<file path="src/rtl/tile_request_sender_pkg.sv">
// ============================================================================
// tile_request_sender_pkg: word type codes, buffer word layout, FSM states
// Revision: 1.0
// ============================================================================
`default_nettype none

package tile_request_sender_pkg;

  // Type codes of the tile-request word protocol, also decoded by the solver manager.
  typedef enum logic [2:0] {
    WT_ADDR  = 3'd0,
    WT_ZOOM  = 3'd1,
    WT_REAL  = 3'd2,
    WT_IMAG  = 3'd3,
    WT_START = 3'd4
  } word_type_e;

  typedef struct packed {
    word_type_e  kind;
    logic [31:0] payload;
  } word_t;

  localparam int WORD_BITS = $bits(word_t);

  typedef enum logic [2:0] {
    ST_IDLE     = 3'd0,
    ST_HDR_ZOOM = 3'd1,
    ST_RD_REAL  = 3'd2,
    ST_RD_IMAG  = 3'd3,
    ST_START    = 3'd4,
    ST_DRAIN    = 3'd5
  } state_e;

  function automatic word_t make_word(input word_type_e kind, input logic [31:0] payload);
    word_t w;
    w.kind    = kind;
    w.payload = payload;
    return w;
  endfunction

endpackage

`default_nettype wire

</file>
<file path="src/rtl/tile_request_sender_if.sv">
// ============================================================================
// tile_request_sender_if: request, limb-memory and output-word signal bundle
// Revision: 1.0
// ============================================================================
`default_nettype none

interface tile_request_sender_if #(
  parameter int LIMB_INDEX_BITS = 6,
  parameter int LIMB_SIZE_BITS  = 27
);
  logic                       req_valid;
  logic                       req_ready;
  logic [31:0]                req_output_addr;
  logic [31:0]                req_zoom_level;
  logic [LIMB_INDEX_BITS:0]   req_num_limbs;
  logic                       limb_rd_en;
  logic                       limb_rd_imag;
  logic [LIMB_INDEX_BITS-1:0] limb_rd_addr;
  logic [LIMB_SIZE_BITS-1:0]  limb_rd_data;
  logic                       fifo_valid;
  logic                       fifo_ready;
  logic [2:0]                 fifo_data_type;
  logic [31:0]                fifo_data;
  logic                       busy;

  modport master (
    input  req_valid, req_output_addr, req_zoom_level, req_num_limbs,
           limb_rd_data, fifo_ready,
    output req_ready, limb_rd_en, limb_rd_imag, limb_rd_addr,
           fifo_valid, fifo_data_type, fifo_data, busy
  );

  modport slave (
    output req_valid, req_output_addr, req_zoom_level, req_num_limbs,
           limb_rd_data, fifo_ready,
    input  req_ready, limb_rd_en, limb_rd_imag, limb_rd_addr,
           fifo_valid, fifo_data_type, fifo_data, busy
  );
endinterface

`default_nettype wire

</file>
<file path="src/rtl/tile_request_sender_skid_buffer.sv">
// ============================================================================
// typed_word_skid_buffer: 2-entry FIFO of typed 35-bit words, registered head
// Revision: 1.0
// ============================================================================
`default_nettype none

module typed_word_skid_buffer
  import tile_request_sender_pkg::*;
(
  input  logic       clock,
  input  logic       reset,
  input  logic       in_valid_i,
  input  word_t      in_word_i,
  output logic       out_valid_o,
  output word_t      out_word_o,
  input  logic       out_ready_i,
  output logic [1:0] count_o
);

  word_t      head_q, head_d;
  word_t      tail_q, tail_d;
  logic [1:0] count_q, count_d;
  logic       pop;
  logic       push;

  always_comb begin
    head_d  = head_q;
    tail_d  = tail_q;
    count_d = count_q;
    pop     = out_ready_i && (count_q != 2'd0);
    push    = in_valid_i && ((count_q != 2'd2) || pop);
    case (count_q)
      2'd0: begin
        if (push) begin
          head_d  = in_word_i;
          count_d = 2'd1;
        end
      end
      2'd1: begin
        if (push && pop) begin
          head_d = in_word_i;
        end else if (pop) begin
          count_d = 2'd0;
        end else if (push) begin
          tail_d  = in_word_i;
          count_d = 2'd2;
        end
      end
      default: begin
        if (pop) begin
          head_d = tail_q;
          if (push) tail_d = in_word_i;
          else      count_d = 2'd1;
        end
      end
    endcase
  end

  always_ff @(posedge clock) begin
    if (reset) begin
      head_q  <= '0;
      tail_q  <= '0;
      count_q <= 2'd0;
    end else begin
      head_q  <= head_d;
      tail_q  <= tail_d;
      count_q <= count_d;
    end
  end

  assign out_valid_o = (count_q != 2'd0);
  assign out_word_o  = head_q;
  assign count_o     = count_q;

endmodule

`default_nettype wire

</file>
<file path="src/rtl/tile_request_sender.sv">
// ============================================================================
// tile_request_sender: serialises a tile request (header, limbs, start) into typed words
// Revision: 1.0
// ============================================================================
`default_nettype none

module tile_request_sender
  import tile_request_sender_pkg::*;
#(
  parameter int LIMB_INDEX_BITS = 6,
  parameter int LIMB_SIZE_BITS  = 27
) (
  input logic                   clock,
  input logic                   reset,
  tile_request_sender_if.master bus
);

  localparam int CNT_BITS = LIMB_INDEX_BITS + 1;

  state_e                     state_q, state_d;
  logic [31:0]                zoom_q, zoom_d;
  logic [CNT_BITS-1:0]        num_q, num_d;
  logic [CNT_BITS-1:0]        idx_q, idx_d;
  logic [CNT_BITS-1:0]        idx_next;
  logic                       inflight_q, inflight_imag_q;

  logic                       push;
  word_t                      push_word;
  logic                       rd_en;
  logic                       rd_imag;
  logic [LIMB_INDEX_BITS-1:0] rd_addr;
  logic                       buf_valid;
  word_t                      buf_word;
  logic [1:0]                 buf_count;
  logic                       pop;
  logic                       accept;
  logic [2:0]                 occ;

  typed_word_skid_buffer u_buf (
    .clock       (clock),
    .reset       (reset),
    .in_valid_i  (push),
    .in_word_i   (push_word),
    .out_valid_o (buf_valid),
    .out_word_o  (buf_word),
    .out_ready_i (bus.fifo_ready),
    .count_o     (buf_count)
  );

  assign bus.req_ready      = !reset && (state_q == ST_IDLE) && (buf_count == 2'd0);
  assign bus.fifo_valid     = buf_valid && !reset;
  assign bus.fifo_data_type = buf_word.kind;
  assign bus.fifo_data      = buf_word.payload;
  assign bus.busy           = !reset && (state_q != ST_IDLE);
  assign bus.limb_rd_en     = rd_en && !reset;
  assign bus.limb_rd_imag   = rd_imag;
  assign bus.limb_rd_addr   = rd_addr;

  assign pop      = bus.fifo_valid && bus.fifo_ready;
  assign accept   = bus.req_valid && bus.req_ready;
  // Slots already claimed next cycle: stored words plus returning read data, minus the word leaving now.
  assign occ      = {1'b0, buf_count} + {2'b00, inflight_q} - {2'b00, pop};
  assign idx_next = idx_q + CNT_BITS'(1);

  always_comb begin
    state_d   = state_q;
    zoom_d    = zoom_q;
    num_d     = num_q;
    idx_d     = idx_q;
    push      = 1'b0;
    push_word = '0;
    rd_en     = 1'b0;
    rd_imag   = 1'b0;
    rd_addr   = '0;

    if (inflight_q) begin
      push      = 1'b1;
      push_word = make_word(inflight_imag_q ? WT_IMAG : WT_REAL, 32'(bus.limb_rd_data));
    end

    case (state_q)
      ST_IDLE: begin
        // The address word is written on the accepting edge so it is presented the very next cycle.
        if (accept) begin
          zoom_d    = bus.req_zoom_level;
          num_d     = bus.req_num_limbs;
          idx_d     = '0;
          push      = 1'b1;
          push_word = make_word(WT_ADDR, bus.req_output_addr);
          state_d   = ST_HDR_ZOOM;
        end
      end
      ST_HDR_ZOOM: begin
        if (occ < 3'd2) begin
          push      = 1'b1;
          push_word = make_word(WT_ZOOM, zoom_q);
          if (num_q == '0) begin
            state_d = ST_START;
          end else if (occ == 3'd0) begin
            // Room for both: launch limb 0 alongside the zoom word to avoid a bubble.
            rd_en = 1'b1;
            if (num_q == CNT_BITS'(1)) begin
              idx_d   = '0;
              state_d = ST_RD_IMAG;
            end else begin
              idx_d   = CNT_BITS'(1);
              state_d = ST_RD_REAL;
            end
          end else begin
            idx_d   = '0;
            state_d = ST_RD_REAL;
          end
        end
      end
      ST_RD_REAL, ST_RD_IMAG: begin
        if (occ < 3'd2) begin
          rd_en   = 1'b1;
          rd_imag = (state_q == ST_RD_IMAG);
          rd_addr = idx_q[LIMB_INDEX_BITS-1:0];
          if (idx_next == num_q) begin
            idx_d   = '0;
            state_d = (state_q == ST_RD_REAL) ? ST_RD_IMAG : ST_START;
          end else begin
            idx_d = idx_next;
          end
        end
      end
      ST_START: begin
        if (!inflight_q && (occ < 3'd2)) begin
          push      = 1'b1;
          push_word = make_word(WT_START, 32'd0);
          state_d   = ST_DRAIN;
        end
      end
      ST_DRAIN: begin
        if ((buf_count == 2'd1) && pop) state_d = ST_IDLE;
      end
      default: state_d = ST_IDLE;
    endcase
  end

  always_ff @(posedge clock) begin
    if (reset) begin
      state_q         <= ST_IDLE;
      zoom_q          <= '0;
      num_q           <= '0;
      idx_q           <= '0;
      inflight_q      <= 1'b0;
      inflight_imag_q <= 1'b0;
    end else begin
      state_q         <= state_d;
      zoom_q          <= zoom_d;
      num_q           <= num_d;
      idx_q           <= idx_d;
      inflight_q      <= rd_en;
      inflight_imag_q <= rd_imag;
    end
  end

endmodule

`default_nettype wire

</file>
<file path="src/flat_wrapper.sv">
// flat-port wrapper written by rule: the top's interface ports become plain ports
module tile_request_sender_flat import tile_request_sender_pkg::*;
#(
  parameter int LIMB_INDEX_BITS = 6,
  parameter int LIMB_SIZE_BITS  = 27
)
  (clock, reset, bus_req_valid, bus_req_output_addr, bus_req_zoom_level, bus_req_num_limbs, bus_limb_rd_data, bus_fifo_ready, bus_req_ready, bus_limb_rd_en, bus_limb_rd_imag, bus_limb_rd_addr, bus_fifo_valid, bus_fifo_data_type, bus_fifo_data, bus_busy);
  tile_request_sender_if #(.LIMB_INDEX_BITS(LIMB_INDEX_BITS), .LIMB_SIZE_BITS(LIMB_SIZE_BITS)) bus_i ();
  input logic clock;
  input logic reset;
  input wire logic [$bits(bus_i.req_valid)-1:0] bus_req_valid;
  input wire logic [$bits(bus_i.req_output_addr)-1:0] bus_req_output_addr;
  input wire logic [$bits(bus_i.req_zoom_level)-1:0] bus_req_zoom_level;
  input wire logic [$bits(bus_i.req_num_limbs)-1:0] bus_req_num_limbs;
  input wire logic [$bits(bus_i.limb_rd_data)-1:0] bus_limb_rd_data;
  input wire logic [$bits(bus_i.fifo_ready)-1:0] bus_fifo_ready;
  output wire logic [$bits(bus_i.req_ready)-1:0] bus_req_ready;
  output wire logic [$bits(bus_i.limb_rd_en)-1:0] bus_limb_rd_en;
  output wire logic [$bits(bus_i.limb_rd_imag)-1:0] bus_limb_rd_imag;
  output wire logic [$bits(bus_i.limb_rd_addr)-1:0] bus_limb_rd_addr;
  output wire logic [$bits(bus_i.fifo_valid)-1:0] bus_fifo_valid;
  output wire logic [$bits(bus_i.fifo_data_type)-1:0] bus_fifo_data_type;
  output wire logic [$bits(bus_i.fifo_data)-1:0] bus_fifo_data;
  output wire logic [$bits(bus_i.busy)-1:0] bus_busy;
  assign bus_i.req_valid = bus_req_valid;
  assign bus_i.req_output_addr = bus_req_output_addr;
  assign bus_i.req_zoom_level = bus_req_zoom_level;
  assign bus_i.req_num_limbs = bus_req_num_limbs;
  assign bus_i.limb_rd_data = bus_limb_rd_data;
  assign bus_i.fifo_ready = bus_fifo_ready;
  assign bus_req_ready = bus_i.req_ready;
  assign bus_limb_rd_en = bus_i.limb_rd_en;
  assign bus_limb_rd_imag = bus_i.limb_rd_imag;
  assign bus_limb_rd_addr = bus_i.limb_rd_addr;
  assign bus_fifo_valid = bus_i.fifo_valid;
  assign bus_fifo_data_type = bus_i.fifo_data_type;
  assign bus_fifo_data = bus_i.fifo_data;
  assign bus_busy = bus_i.busy;
  tile_request_sender #(.LIMB_INDEX_BITS(LIMB_INDEX_BITS), .LIMB_SIZE_BITS(LIMB_SIZE_BITS)) u_core (.clock(clock), .reset(reset), .bus(bus_i));
endmodule
</file>
<file path="config.mk">
export PLATFORM = asap7
export DESIGN_NAME = tile_request_sender_flat
export DESIGN_NICKNAME = d
export VERILOG_FILES = /design/src/rtl/tile_request_sender_pkg.sv /design/src/rtl/tile_request_sender_if.sv /design/src/rtl/tile_request_sender_skid_buffer.sv /design/src/rtl/tile_request_sender.sv /design/src/flat_wrapper.sv
export SDC_FILE = /design/constraint.sdc
export NUM_CORES = 1
export LEC_CHECK = 0
export ABC_CLOCK_PERIOD_IN_PS = 352
export BUFFER_PORTS_ARGS = -buffer_cell BUFx4_ASAP7_75t_R
export CAP_MARGIN = 5
export CORE_UTILIZATION = 51
export CORNER = TC
export CTS_CLUSTER_SIZE = 10
export DETAILED_ROUTE_END_ITERATION = 16
export PLACE_DENSITY = 0.75
export SETUP_SLACK_MARGIN = 5.0
export SLEW_MARGIN = 20
export SYNTH_ARGS = -nofsm -noshare
export SYNTH_HDL_FRONTEND = slang
export SYNTH_SLANG_ARGS = --single-unit
export TNS_END_PERCENT = 1
</file>
<file path="constraint.sdc">
# times in ps, capacitances in fF
create_clock -name clock -period 352 [get_ports clock]
set_input_delay 17.6 -clock clock [delete_from_list [all_inputs] [get_ports clock]]
set_output_delay 17.6 -clock clock [all_outputs]
set_load 0.5 [all_outputs]
</file>
# After elaboration in Yosys (flattened, before gate mapping)
# Index checks and enable logic that the tools add are counted.
[totals]
input_bits = 102
wordCells = 124
output_inout_bits = 46
reg_bits = 123
[op_classes]
addsub = 3
mux = 55
bitwise = 1
n_reduce_logical = 31
order_cmp = 1
n_eq_ne = 22
[op_table]
columns = ["op", "n"]
rows = [
  ["2-to-1 mux 35 bit", 11],
  ["one-hot mux 35 bit (2 select lines)", 2],
  ["one-hot mux 35 bit (3 select lines)", 1],
  ["2-to-1 mux 7 bit", 5],
  ["2-to-1 mux 3 bit", 8],
  ["one-hot mux 7 bit (3 select lines)", 1],
  ["2-to-1 mux 1 bit", 15],
  ["one-hot mux 3 bit (5 select lines)", 1],
  ["logical AND 1 bit", 12],
  ["2-to-1 mux 2 bit", 6],
  ["2-to-1 mux 6 bit", 2],
  ["!= test 2 x 1 -> 1 bit (second input constant)", 6],
  ["!= test 2 bit (second input constant)", 6],
  ["AND reduction 5 bit", 2],
  ["nonzero test 3 bit", 3],
  ["adder 7 x 1 -> 7 bit (second input constant)", 1],
  ["== test 7 x 1 -> 1 bit (second input constant)", 1],
  ["== test 7 bit", 1],
  ["zero test 7 bit", 1],
  ["== test 3 x 2 -> 1 bit (second input constant)", 2],
  ["== test 3 bit (second input constant)", 2],
  ["zero test 3 bit", 2],
  ["AND reduction 6 bit", 1],
  ["one-hot mux 2 bit (2 select lines)", 1],
  ["other kinds (18)", 20],
]

# Depth between registers and ports, before layout
# Gate-level depths: netlist (run 1).
[depth]
depth_word = 13
mapped_depth = 10

# Hierarchy
# Synthesis (run 1) repeated with hierarchy kept, for this count alone.
[unflattened]
cells_unflattened = 814
area_unflattened_um2 = 98.954
[by_module_without_submodules]
columns = ["mod", "instances", "cells_each", "area_each_um2"]
rows = [
  ["typed_word_skid_buffer", 1, 443, 52.298],
  ["tile_request_sender", 1, 371, 46.656],
]

# Least setup slack after synthesis (run 1)
# No wires, ideal clock.
[synth_timing]
kind = "register to register"
startpoint = "reg u_core.u_buf.count_q[0], in the netlist u_core.u_buf.count_o[0]"
endpoint = "reg u_core.u_buf.tail_q[33] (netlist name)"
t_required_ps = 331.9
synth_period_minus_slack_ps = 335.4
stages_incl_launch_ff = 11
arrival_time_ps = 315.3
setup_ps = 20.1
slack_ps = 16.6
n_path_buf = 4
cell_sequence = "DFFHQNx1 > BUFx6f > NAND2x2 > OR5x1 > BUFx3 > OA211x2 > OR2x2 > BUFx6f > BUFx4f > NAND2x1 > OA211x2"
[synth_via]
elab_chain_len = 13
word_cells_on_any_way = 34
classes_between = "add/sub (2); order compare (1); eq/ne (4); mux (13); bitwise (1); reduce/logical (13)"
[synth_rtl]
columns = ["element", "line", "rtl"]
rows = [
  ["start, declared", "tile_request_sender_skid_buffer.sv:22", "logic [1:0] count_q, count_d;"],
  ["start signal, assigned", "tile_request_sender_skid_buffer.sv:67", "count_q <= count_d;"],
  ["parallel branches: the longest is 13 deep, another holds adder 2 x 1 -> 3 bit", "n/a", ""],
  ["end signal, assigned", "tile_request_sender_skid_buffer.sv:66", "tail_q <= tail_d;"],
  ["end, declared", "tile_request_sender_skid_buffer.sv:21", "word_t tail_q, tail_d;"],
]
# Several ways; the timed one is not identified. The select of a mux whose other input is x is not followed.
# A chain may end at the register's enable or synchronous reset.

# Worst setup path after layout (run 1)
[layout_timing]
startpoint = "reg u_core.u_buf.count_q[0], in the netlist u_core.u_buf.count_o[0]"
endpoint = "reg u_core.u_buf.tail_q[18] (netlist name)"
# The elaborated chain is that of the path after synthesis.

==> out/metrics.cfg, run 1 <==
[floorplan]
design.portCount = 148
core_um2 = 184
area_of_the_die_um2 = 246
die_w_um = 15.7
floorplan.die.height_um = 15.7
floorplan.initialDensity_pct = 51.8
rows = 50

[logic_synthesis]
synth_area_um2 = 95.6
synth_top_cells_by_area = DFFHQNx1_ASAP7_75t_R (38%), AO221x1_ASAP7_75t_R (6.3%), INVx1_ASAP7_75t_R (5.6%), AO222x2_ASAP7_75t_R (4.9%), OA21x2_ASAP7_75t_R (4.8%)
synth_top_area_cell = DFFHQNx1_ASAP7_75t_R
synth.lib_cells_used.distinct = 40
synth-seq-cells = 123
yosys_warnings = 1
postSynth.topFlopCell = DFFHQNx1_ASAP7_75t_R
synth_sequential_area_ratio_pct = 37.5
syn_nets = 854
yosysTopAreaCellShare_pct = 37.5
synthesis.instances = 752
postSynth.asyncResetShare_pct = 0
syn_avg_cell_area_um2 = 0.127

[clocking]
clock_root_buffer_master = BUFx4_ASAP7_75t_R
cts_max_level = 4
maximum_count_of_clock_buffers_along_a_single_path = 2
clock_latency_ps = 86
cts.sink_count = 123
cts_made_buffers = 17
tritoncts = done
clkSlewWorstSetupHoldPaths_ps = 14

[setup_path]
critical_path.cell_chain = BUFx3 -> NAND2x2 -> OR5x1 -> AND2x4 -> OA31x2 -> BUFx6f -> AO222x2 -> OA211x2
regToRegSetupSlack_ps = 4
crit_path_max_incr_delay_ps = 62
cp_max_fo = 29
worstPathArrival_ps = 422
critical_path_cell_with_the_highest_stage_delay = OR5x1_ASAP7_75t_R
ff2ff_path_depth = 8
critical_path_launch_point_type = flop
worstSetupPathType = reg -> reg
wp_data_required_ps = 426
crit_path_end_kind = flop

[outcome]
run_status = finished clean

[sta]
max-slew-margin-rel_pct = 41.4
slew_violations = 0
fmax_mhz = 2870
hold_violations = 0
report.final.setup_viol = 0
min_period_ps = 348
timing.final.crit_share_pct = 98.8
final.setup.worst_slack_ps = 4.16
sum_neg_setup_slack_ps = 0
grt_setup_unrepaired = true
max_slew.worst_pin.slew_ps = 187
finClkSkew_ps = 7.88

[routing]
drt-pass1-iter-count = 4
length_of_routed_m3_wiring_um = 1210
viasPerCell = 7.18
m4_length_um = 255
drt_iter0_drc = 225
route.vias.total = 8539
detail_route.wl_per_cell_um = 2.03
routed_wirelength_um = 2420
number_of_drc_violations_after_detailed_routing = 0
drt-m2-wl_um = 860
antenna_violating_nets_post_route = 0

[power]
peakVddDrop_v = 0.00519
power-per-cell-area_nw_per_um2 = 16200
static-leakage-power_nw = 131

[global_route]
grt_remaining_overflow = 0
wire_length_of_the_first_global_routing_pass_um = 3870
grt_pass1_vias = 8172
grt_use_total_pct = 12.0
grt_max_degree = 55

[cells_and_area]
highest_count_cells_in_the_layout_ignoring_fill_and_taps = BUFx2_ASAP7_75t_R (189), BUFx4_ASAP7_75t_R (144), DFFHQNx1_ASAP7_75t_R (122)
layout_commonest_cell = BUFx2_ASAP7_75t_R
insertedDiodeCount = 0
nNetsFinal = 1180
num-fill-cells = 848
drive_above_1_share_pct = 51.9
area.growth.synth_to_final_pct = 36.8
final_core_utilization_pct = 70.9

[hold_path]
timing.hold.worst.class = in -> reg
hold-path-cell-count = 4

[placement]
detailedPlace.worstSlack_ps = 7.49
buffer_ports.inserted = 147
routabilityCongestion = 0.571
detailed_place_hpwl_um = 1540

[job]
maxCapViolCount = 0

## report_power, final
group	internal [W]	switching [W]	leakage [nW]
registers	0.000634	0.0000625	27.4
clock network	0.000256	0.000175	7.04
logic	0.000523	0.000467	96.2
total	0.00141	0.000705	131
## cell usage after synthesis (3+ instances only)
cell type	instances
OR2x2_ASAP7_75t_R	4
BUFx3_ASAP7_75t_R	6
OR4x1_ASAP7_75t_R	32
OA21x2_ASAP7_75t_R	45
AO21x1_ASAP7_75t_R	51
NOR2x1_ASAP7_75t_R	50
AND3x1_ASAP7_75t_R	13
AO222x2_ASAP7_75t_R	27
AND2x2_ASAP7_75t_R	19
BUFx6f_ASAP7_75t_R	9
OR3x1_ASAP7_75t_R	12
NAND2x1_ASAP7_75t_R	42
OR5x1_ASAP7_75t_R	4
AO32x1_ASAP7_75t_R	9
DFFHQNx1_ASAP7_75t_R	123
AO221x1_ASAP7_75t_R	41
XNOR2x2_ASAP7_75t_R	3
OA211x2_ASAP7_75t_R	36
OA31x2_ASAP7_75t_R	4
AOI21x1_ASAP7_75t_R	4
AND4x1_ASAP7_75t_R	5
XOR2x2_ASAP7_75t_R	6
OAI21x1_ASAP7_75t_R	4
INVx1_ASAP7_75t_R	123
BUFx2_ASAP7_75t_R	56
AND5x1_ASAP7_75t_R	5
## worst max-delay path, delay by kind of cell, from the launching register on
kind	cells	cell delay, ps
AOI/OAI and AO/OA	3	116
buffers and inverters	2	49
DFF	1	55
and+or+nand+nor	3	101
## metal layers
layer  vias up  track usage [%]  part of all wire (%)
M5           0             3.97                   4.2
M6           0                0                     0
M4         104             3.58                    11
M3         619             24.4                    50
M1        3309                -                     -
M2        4507             26.1                    36
M7           -                0                     0
## state kept, by name (all words and copies together) (netlist names)
register,cells
u_core.u_buf.out_word_o,35
u_core.inflight_imag_q,1
u_core.zoom_q,32
u_core.inflight_q,1
u_core.idx_q,7
u_core.num_q,7
u_core.state_q,3
u_core.u_buf.count_o,2
u_core.u_buf.tail_q,35
## cell type report
type	count	area (µm²)	share of cell area [%]
multi-input cells	431	47.8	36.6
clock inverters	8	0.700	0.535
repair buffers	381	33.7	25.8
flip-flops and latches	123	35.9	27.4
well taps	100	2.92	2.23
clock buffers	23	4.24	3.25
inverters	124	5.51	4.22
## final timing paths
| kind | start | to |
|---|---|---|
| min reg2reg | u_core.u_buf.out_word_o[34] | u_core.u_buf.out_word_o[34] |
| max reg2reg | u_core.u_buf.count_o[0] | u_core.u_buf.tail_q[18] |
| max | u_core.u_buf.count_o[0] | u_core.u_buf.tail_q[18] |
| min | bus_req_output_addr[27] | u_core.u_buf.out_word_o[27] |
## cell families (layout without fill, tap and decap cells)
group	count (synthesis)	in the layout	share of synthesized area, %
compound gates	230	230	29.6
buf+inv	199	536	12.7
simple gates	190	191	18.5
flops	123	123	37.5
xor+xnor	10	10	1.69
## through the flow
stage / total power (W) / hold slack [ps] / area, µm² / std cells
floorplan: 0.00142 / 25.8 / 95.6 / 752
global placement: 0.00156 / 50.2 / 110 / 957
detailed placement: 0.00157 / 50.5 / 110 / 957
CTS: 0.00209 / 0.00525 / 130 / 1181
global route: 0.00218 / 0.0273 / 131 / 1190
finish: 0.00212 / 2.79 / 131 / 1190
## repair_timing
item,in CTS,in global routing
gates cloned,3,0
hold endpoints to repair,86,6
resized for setup,7,9
hold buffers,182,5
setup endpoints to repair,8,52
pin swaps,3,7
setup buffers,8,4
(Power assumes the default switching activity.)
==> run 2, diff against run 1 <==
--- a/config.mk
+++ b/config.mk
@@ -8,11 +8,11 @@
 export ABC_CLOCK_PERIOD_IN_PS = 352
 export BUFFER_PORTS_ARGS = -buffer_cell BUFx4_ASAP7_75t_R
 export CAP_MARGIN = 5
-export CORE_UTILIZATION = 51
+export CORE_UTILIZATION = 55
 export CORNER = TC
-export CTS_CLUSTER_SIZE = 10
 export DETAILED_ROUTE_END_ITERATION = 16
-export PLACE_DENSITY = 0.75
+export PLACE_DENSITY = 0.8
+export REMOVE_ABC_BUFFERS = 1
 export SETUP_SLACK_MARGIN = 5.0
 export SLEW_MARGIN = 20
 export SYNTH_ARGS = -nofsm -noshare
==> out/metrics.cfg, run 2 (synthesis gave the netlist of run 1 again) <==
[global_route]
grt_max_degree = 70  ; +27%
wire_length_of_the_first_global_routing_pass_um = 3810  ; -1.5%
grt_pass1_vias = 7995  ; -2.2%
grt_use_total_pct = 12.6  ; +0.69 points
grt_remaining_overflow = 0  ; unchanged

[sta]
final.setup.worst_slack_ps = -21.4  ; -25.5 ps
timing.final.crit_share_pct = 106  ; +7.3 points
slew_violations = 0  ; unchanged
max_slew.worst_pin.slew_ps = 163  ; -24.2 ps
fmax_mhz = 2680  ; -6.8%
hold_violations = 0  ; unchanged
finClkSkew_ps = 4.97  ; -2.91 ps
grt_setup_unrepaired = true
report.final.setup_viol = 18  ; +18
min_period_ps = 373  ; +25.5 ps
max-slew-margin-rel_pct = 49.0  ; +7.6 points
sum_neg_setup_slack_ps = -145  ; -145 ps

[setup_path]
wp_data_required_ps = 428  ; about the same
worstReg2RegStart = u_core.u_buf.count_o[1]
cp_max_fo = 54  ; +86%
crit_path_end_kind = flop
startpoint = u_core.u_buf.count_o[1]
worstSetupPathType = reg -> reg
cp-endpoint = u_core.u_buf.out_word_o[0]
regToRegSetupSlack_ps = -21  ; -26 ps
critical_path_launch_point_type = flop
worstPathArrival_ps = 449  ; +27 ps
worst_r2r_endpoint = u_core.u_buf.out_word_o[0]
ff2ff_path_depth = 7  ; -1

[cells_and_area]
highest_count_cells_in_the_layout_ignoring_fill_and_taps = BUFx2_ASAP7_75t_R (186), BUFx4_ASAP7_75t_R (141), DFFHQNx1_ASAP7_75t_R (122)
design_area_um2 = 131  ; -0.18%
drive_above_1_share_pct = 52.0  ; about the same
layoutNonFillerInstCount = 1172  ; -1.5%
layout_commonest_cell = BUFx2_ASAP7_75t_R
insertedDiodeCount = 0  ; unchanged
final_core_utilization_pct = 76.7  ; +5.9 points
nNetsFinal = 1165  ; -1.3%
area.growth.synth_to_final_pct = 36.6

[hold_path]
timing.hold.worst.class = in -> reg

[clocking]
cts.sink_count = 123  ; unchanged
cts_made_buffers = 17  ; unchanged
clock_latency_ps = 83  ; -2 ps
clkSlewWorstSetupHoldPaths_ps = 14  ; about the same
maximum_count_of_clock_buffers_along_a_single_path = 2  ; unchanged
cts_max_level = 4  ; unchanged
clock_root_buffer_master = BUFx4_ASAP7_75t_R
tritoncts = done

[power]
power_switching_share_pct = 33.1  ; -0.23 points
combPwrFrac_pct = 45.6  ; -1.1 points
sequentialPowerShare_pct = 32.4  ; -0.5 points
p_total_w = 0.00216  ; +2.2%
peakVddDrop_v = 0.00584  ; +13%
static-leakage-power_nw = 131  ; +0.47%
power-per-cell-area_nw_per_um2 = 16600  ; +2.4%
power_switching_w = 0.000716  ; +1.5%
cell_internal_pwr_w = 0.00145  ; +2.6%
power_frac_clock_pct = 22.0  ; +1.6 points

[floorplan]
rows = 48  ; -4.0%
die_w_um = 15.2  ; -3.2%
core_um2 = 170  ; -7.8%
design.portCount = 148  ; unchanged
floorplan.die.height_um = 15.2  ; -3.2%
floorplan.initialDensity_pct = 56.2  ; +4.4 points
area_of_the_die_um2 = 230  ; -6.4%

[routing]
number_of_drc_violations_after_detailed_routing = 0  ; unchanged
viasPerCell = 7.27  ; +1.3%
antenna_violating_nets_post_route = 0  ; unchanged
routed_wirelength_um = 2490  ; +2.7%
drt-pass1-iter-count = 4  ; unchanged
drt_iter0_drc = 165  ; -27%
route.vias.total = 8516  ; -0.27%
detail_route.wl_per_cell_um = 2.12  ; +4.3%

[placement]
placedCellCount = 949  ; -0.84%
routabilityCongestion = 0.580  ; +1.6%
buffer_ports.inserted = 147  ; unchanged
detailed_place_hpwl_um = 1480  ; -3.8%
dpl-instance-area_um2 = 110  ; -0.26%

[job]
maxCapViolCount = 0  ; unchanged

[outcome]
run_status = finished with violations
violations = negative setup slack

==> run 2: how the worst min path moves through the flow <==
stage / start / endpoint / cells past startpoint
2_1_floorplan: reset / u_core.inflight_q / 1
3_3_place_gp: reset / u_core.u_buf.count_o[1] / 2
3_5_place_dp: reset / u_core.u_buf.count_o[1] / 2
4_1_cts: bus_req_zoom_level[13] / u_core.zoom_q[13] / 4
5_1_grt: bus_req_output_addr[12] / u_core.u_buf.tail_q[12] / 3
6_report: bus_req_output_addr[25] / u_core.u_buf.out_word_o[25] / 3
==> run 2: area by class of cell <==
type                    instances  area, µm²
multi-input cells             430       48.1
fillers                       738       39.6
flip-flops and latches        123       35.9
repair buffers                367       32.7
inverters                     124       5.50
clock buffers                  25       4.99
well taps                      96       2.80
clock inverters                 7      0.554
==> run 2: per-layer routing <==
metal | part of all wire [%] | global-route usage (%) | vias to the layer above | wire (µm)
M4 | 12 | 4.21 | 103 | 307
M1 | - | - | 3278 | -
M6 | 0 | 0 | 2 | 0
M7 | 0.12 | 0 | - | 3
M2 | 32 | 27.0 | 4455 | 805
M3 | 52 | 27.0 | 676 | 1290
M5 | 3.3 | 2.85 | 2 | 82
==> run 2: per-stage QoR <==
step | worst slack [ps] | hold WS, ps
floorplan | -261 | 12.3
global placement | 21.1 | 49.3
detailed placement | 13.0 | 50.1
CTS | -4.49 | 0.0160
global route | -12.8 | 0.0809
finish | -21.4 | 3.54
==> run 2: worst max-delay path, cell delays in order (launching register included) <==
cell and delay [ps]:
DFFHQNx2_ASAP7_75t_R 73, BUFx12f_ASAP7_75t_R 35, AND5x1_ASAP7_75t_R 35, AND2x2_ASAP7_75t_R 23, BUFx8_ASAP7_75t_R 30, AO222x2_ASAP7_75t_R 70
BUFx2_ASAP7_75t_R 22, AO221x1_ASAP7_75t_R 30
==> run 2: power groups by stage <==
stage,sequential (W),combinational (W),clock [W]
detailed placement,0.000712,0.000845,0
global route,0.000705,0.00102,0.000491
CTS,0.000698,0.000949,0.000476
global placement,0.000710,0.000834,0
finish,0.000700,0.000987,0.000476
floorplan,0.000721,0.000612,0
==> run 2: what timing repair did <==
item	4_1_cts	5_1_grt
setup buffers	3	3
gates resized for setup	2	30
pin swaps	1	10
endpoints found under the setup margin	8	32
hold endpoints to repair	77	24
hold buffers	164	21
==> run 3, diff against run 2 <==
--- a/config.mk
+++ b/config.mk
@@ -10,6 +10,7 @@
 export CAP_MARGIN = 5
 export CORE_UTILIZATION = 55
 export CORNER = TC
+export CTS_BUF_LIST = BUFx8_ASAP7_75t_R
 export DETAILED_ROUTE_END_ITERATION = 16
 export PLACE_DENSITY = 0.8
 export REMOVE_ABC_BUFFERS = 1
==> out/metrics.cfg, run 3 (synthesis gave the netlist of run 1 again) <==
[floorplan]
floorplan.die.height_um = 15.2  ; unchanged
design.portCount = 148  ; unchanged
floorplan.initialDensity_pct = 56.2  ; unchanged
core_um2 = 170  ; unchanged
rows = 48  ; unchanged
die_w_um = 15.2  ; unchanged
area_of_the_die_um2 = 230  ; unchanged

[sta]
grt_setup_unrepaired = true
min_period_ps = 354  ; -19.8 ps
report.final.setup_viol = 8  ; -10
final.setup.worst_slack_ps = -1.58  ; +19.8 ps
timing.final.crit_share_pct = 100  ; -5.6 points
max_slew.worst_pin.slew_ps = 162  ; -0.932 ps
slew_violations = 0  ; unchanged
finClkSkew_ps = 4.45  ; -0.519 ps
fmax_mhz = 2830  ; +5.6%
max-slew-margin-rel_pct = 49.3  ; +0.29 points
hold_violations = 0  ; unchanged

[cells_and_area]
layout_commonest_cell = BUFx4_ASAP7_75t_R
nNetsFinal = 1028  ; -12%
drive_above_1_share_pct = 43.8  ; -8.2 points
final_core_utilization_pct = 69.6  ; -7.2 points
area.growth.synth_to_final_pct = 23.8
insertedDiodeCount = 0  ; unchanged
design_area_um2 = 118  ; -9.3%
highest_count_cells_in_the_layout_ignoring_fill_and_taps = BUFx4_ASAP7_75t_R (147), INVx1_ASAP7_75t_R (123), DFFHQNx1_ASAP7_75t_R (122)

[clocking]
clkSlewWorstSetupHoldPaths_ps = 16  ; +2 ps
clock_root_buffer_master = BUFx8_ASAP7_75t_R
maximum_count_of_clock_buffers_along_a_single_path = 2  ; unchanged
cts_made_buffers = 17  ; unchanged
clock_latency_ps = 63  ; -20 ps
post-cts-setup-buffer-count = 0  ; -3
cts.sink_count = 123  ; unchanged
tritoncts = done
cts_max_level = 4  ; unchanged

[global_route]
grt_use_total_pct = 11.4  ; -1.3 points
grt_pass1_vias = 7250  ; -9.3%
grt_remaining_overflow = 0  ; unchanged
grt_max_degree = 70  ; unchanged
wire_length_of_the_first_global_routing_pass_um = 3430  ; -9.9%

[setup_path]
cp_max_fo = 54  ; unchanged
cp_top_family = simple AND/OR/NAND/NOR gates
worstSetupPathType = reg -> reg
critical_path.cell_chain = BUFx3 -> AND2x2 -> AND5x1 -> AND2x2 -> BUFx6f -> AO222x2 -> AO221x1
crit_buf_inv = 2  ; -1
wp_data_required_ps = 402  ; -26 ps
crit_path_max_incr_delay_ps = 57  ; -16 ps
worstPathArrival_ps = 404  ; -45 ps
critical_path_launch_point_type = flop
crit_path_end_kind = flop
critical_path_cell_with_the_highest_stage_delay = DFFHQNx1_ASAP7_75t_R
crit_top_cell = AND2x2_ASAP7_75t_R

[routing]
antenna_violating_nets_post_route = 0  ; unchanged
number_of_drc_violations_after_detailed_routing = 0  ; unchanged
drt-pass1-iter-count = 6  ; +2
route.vias.total = 7733  ; -9.2%
viasPerCell = 7.47  ; +2.8%
drt_iter0_drc = 195  ; +18%
routed_wirelength_um = 2180  ; -13%
detail_route.wl_per_cell_um = 2.10  ; -0.92%

[outcome]
violations = negative setup slack
run_status = finished with violations

[power]
combPwrFrac_pct = 44.7  ; -0.9 points
power_switching_share_pct = 34.0  ; +0.98 points
cell_internal_pwr_w = 0.00128  ; -11%
sequentialPowerShare_pct = 35.8  ; +3.4 points
power_switching_w = 0.000663  ; -7.3%
peakVddDrop_v = 0.00463  ; -21%
static-leakage-power_nw = 115  ; -12%
power_frac_clock_pct = 19.5  ; -2.5 points
power-per-cell-area_nw_per_um2 = 16500  ; -0.72%

[placement]
routabilityCongestion = 0.580  ; unchanged
buffer_ports.inserted = 147  ; unchanged
dpl-instance-area_um2 = 110  ; unchanged
detailed_place_hpwl_um = 1480  ; unchanged

[job]
maxCapViolCount = 0  ; unchanged

[hold_path]
timing.hold.worst.class = in -> reg

run 3: layout make-up:
cell class / count / area (µm²)
multi-input combinational: 431 / 47.7
clock buffer: 21 / 3.67
sequential: 123 / 35.9
fill: 809 / 51.7
inverter: 124 / 5.45
timing repair buffer: 229 / 22.0
clock inverter: 11 / 0.831
tap: 96 / 2.80
run 3: power groups by stage:
stage                     clock [W]  combinational (W)  sequential [W]
after floorplan                   0           0.000612        0.000721
final                      0.000380           0.000870        0.000697
after global placement            0           0.000834        0.000710
after CTS                  0.000382           0.000861        0.000697
after global routing       0.000394           0.000907        0.000703
after detailed placement          0           0.000845        0.000712
run 3: through the flow:
stage / hold WS (ps) / setup slack [ps] / power, W / setup TNS [ps] / cells
6_report: 2.10 / -1.58 / 0.00195 / -8.42 / 1035
3_5_place_dp: 50.1 / 13.0 / 0.00156 / 0 / 949
4_1_cts: 0.590 / 5.24 / 0.00194 / 0 / 1028
3_3_place_gp: 49.3 / 21.1 / 0.00154 / 0 / 949
2_1_floorplan: 12.3 / -261 / 0.00133 / -22683 / 677
5_1_grt: 0.0735 / 1.82 / 0.00200 / 0 / 1035
run 3: per-layer routing:
layer / vias up / track usage, % / wire (µm)
M1: 3007 / - / -
M6: 0 / 0 / 0
M2: 4073 / 25.3 / 781
M4: 96 / 4.42 / 246
M3: 557 / 22.9 / 1070
M5: 0 / 2.64 / 75
M7: - / 0 / 0
run 3: worst min-delay path, stage by stage:
cell and delay, ps:
BUFx2_ASAP7_75t_R 15, BUFx4_ASAP7_75t_R 24, OA21x2_ASAP7_75t_R 23
run 3: timing repair:
item,CTS,global route
hold buffers,47,6
pin swaps,0,1
endpoints found under the hold margin,41,6
cloned,0,1
endpoints found under the setup margin,8,22
gates resized for setup,1,1
run 3: final timing paths:
check / start / to / slack (ps) / depth (start not counted)
setup / recovery: u_core.state_q[1] / u_core.u_buf.out_word_o[12] / -2 / 7
hold / removal: bus_req_zoom_level[17] / u_core.zoom_q[17] / 2 / 3
setup reg to reg: u_core.state_q[1] / u_core.u_buf.out_word_o[12] / -2 / 7
hold reg to reg: u_core.u_buf.out_word_o[34] / u_core.u_buf.out_word_o[34] / 59 / 1
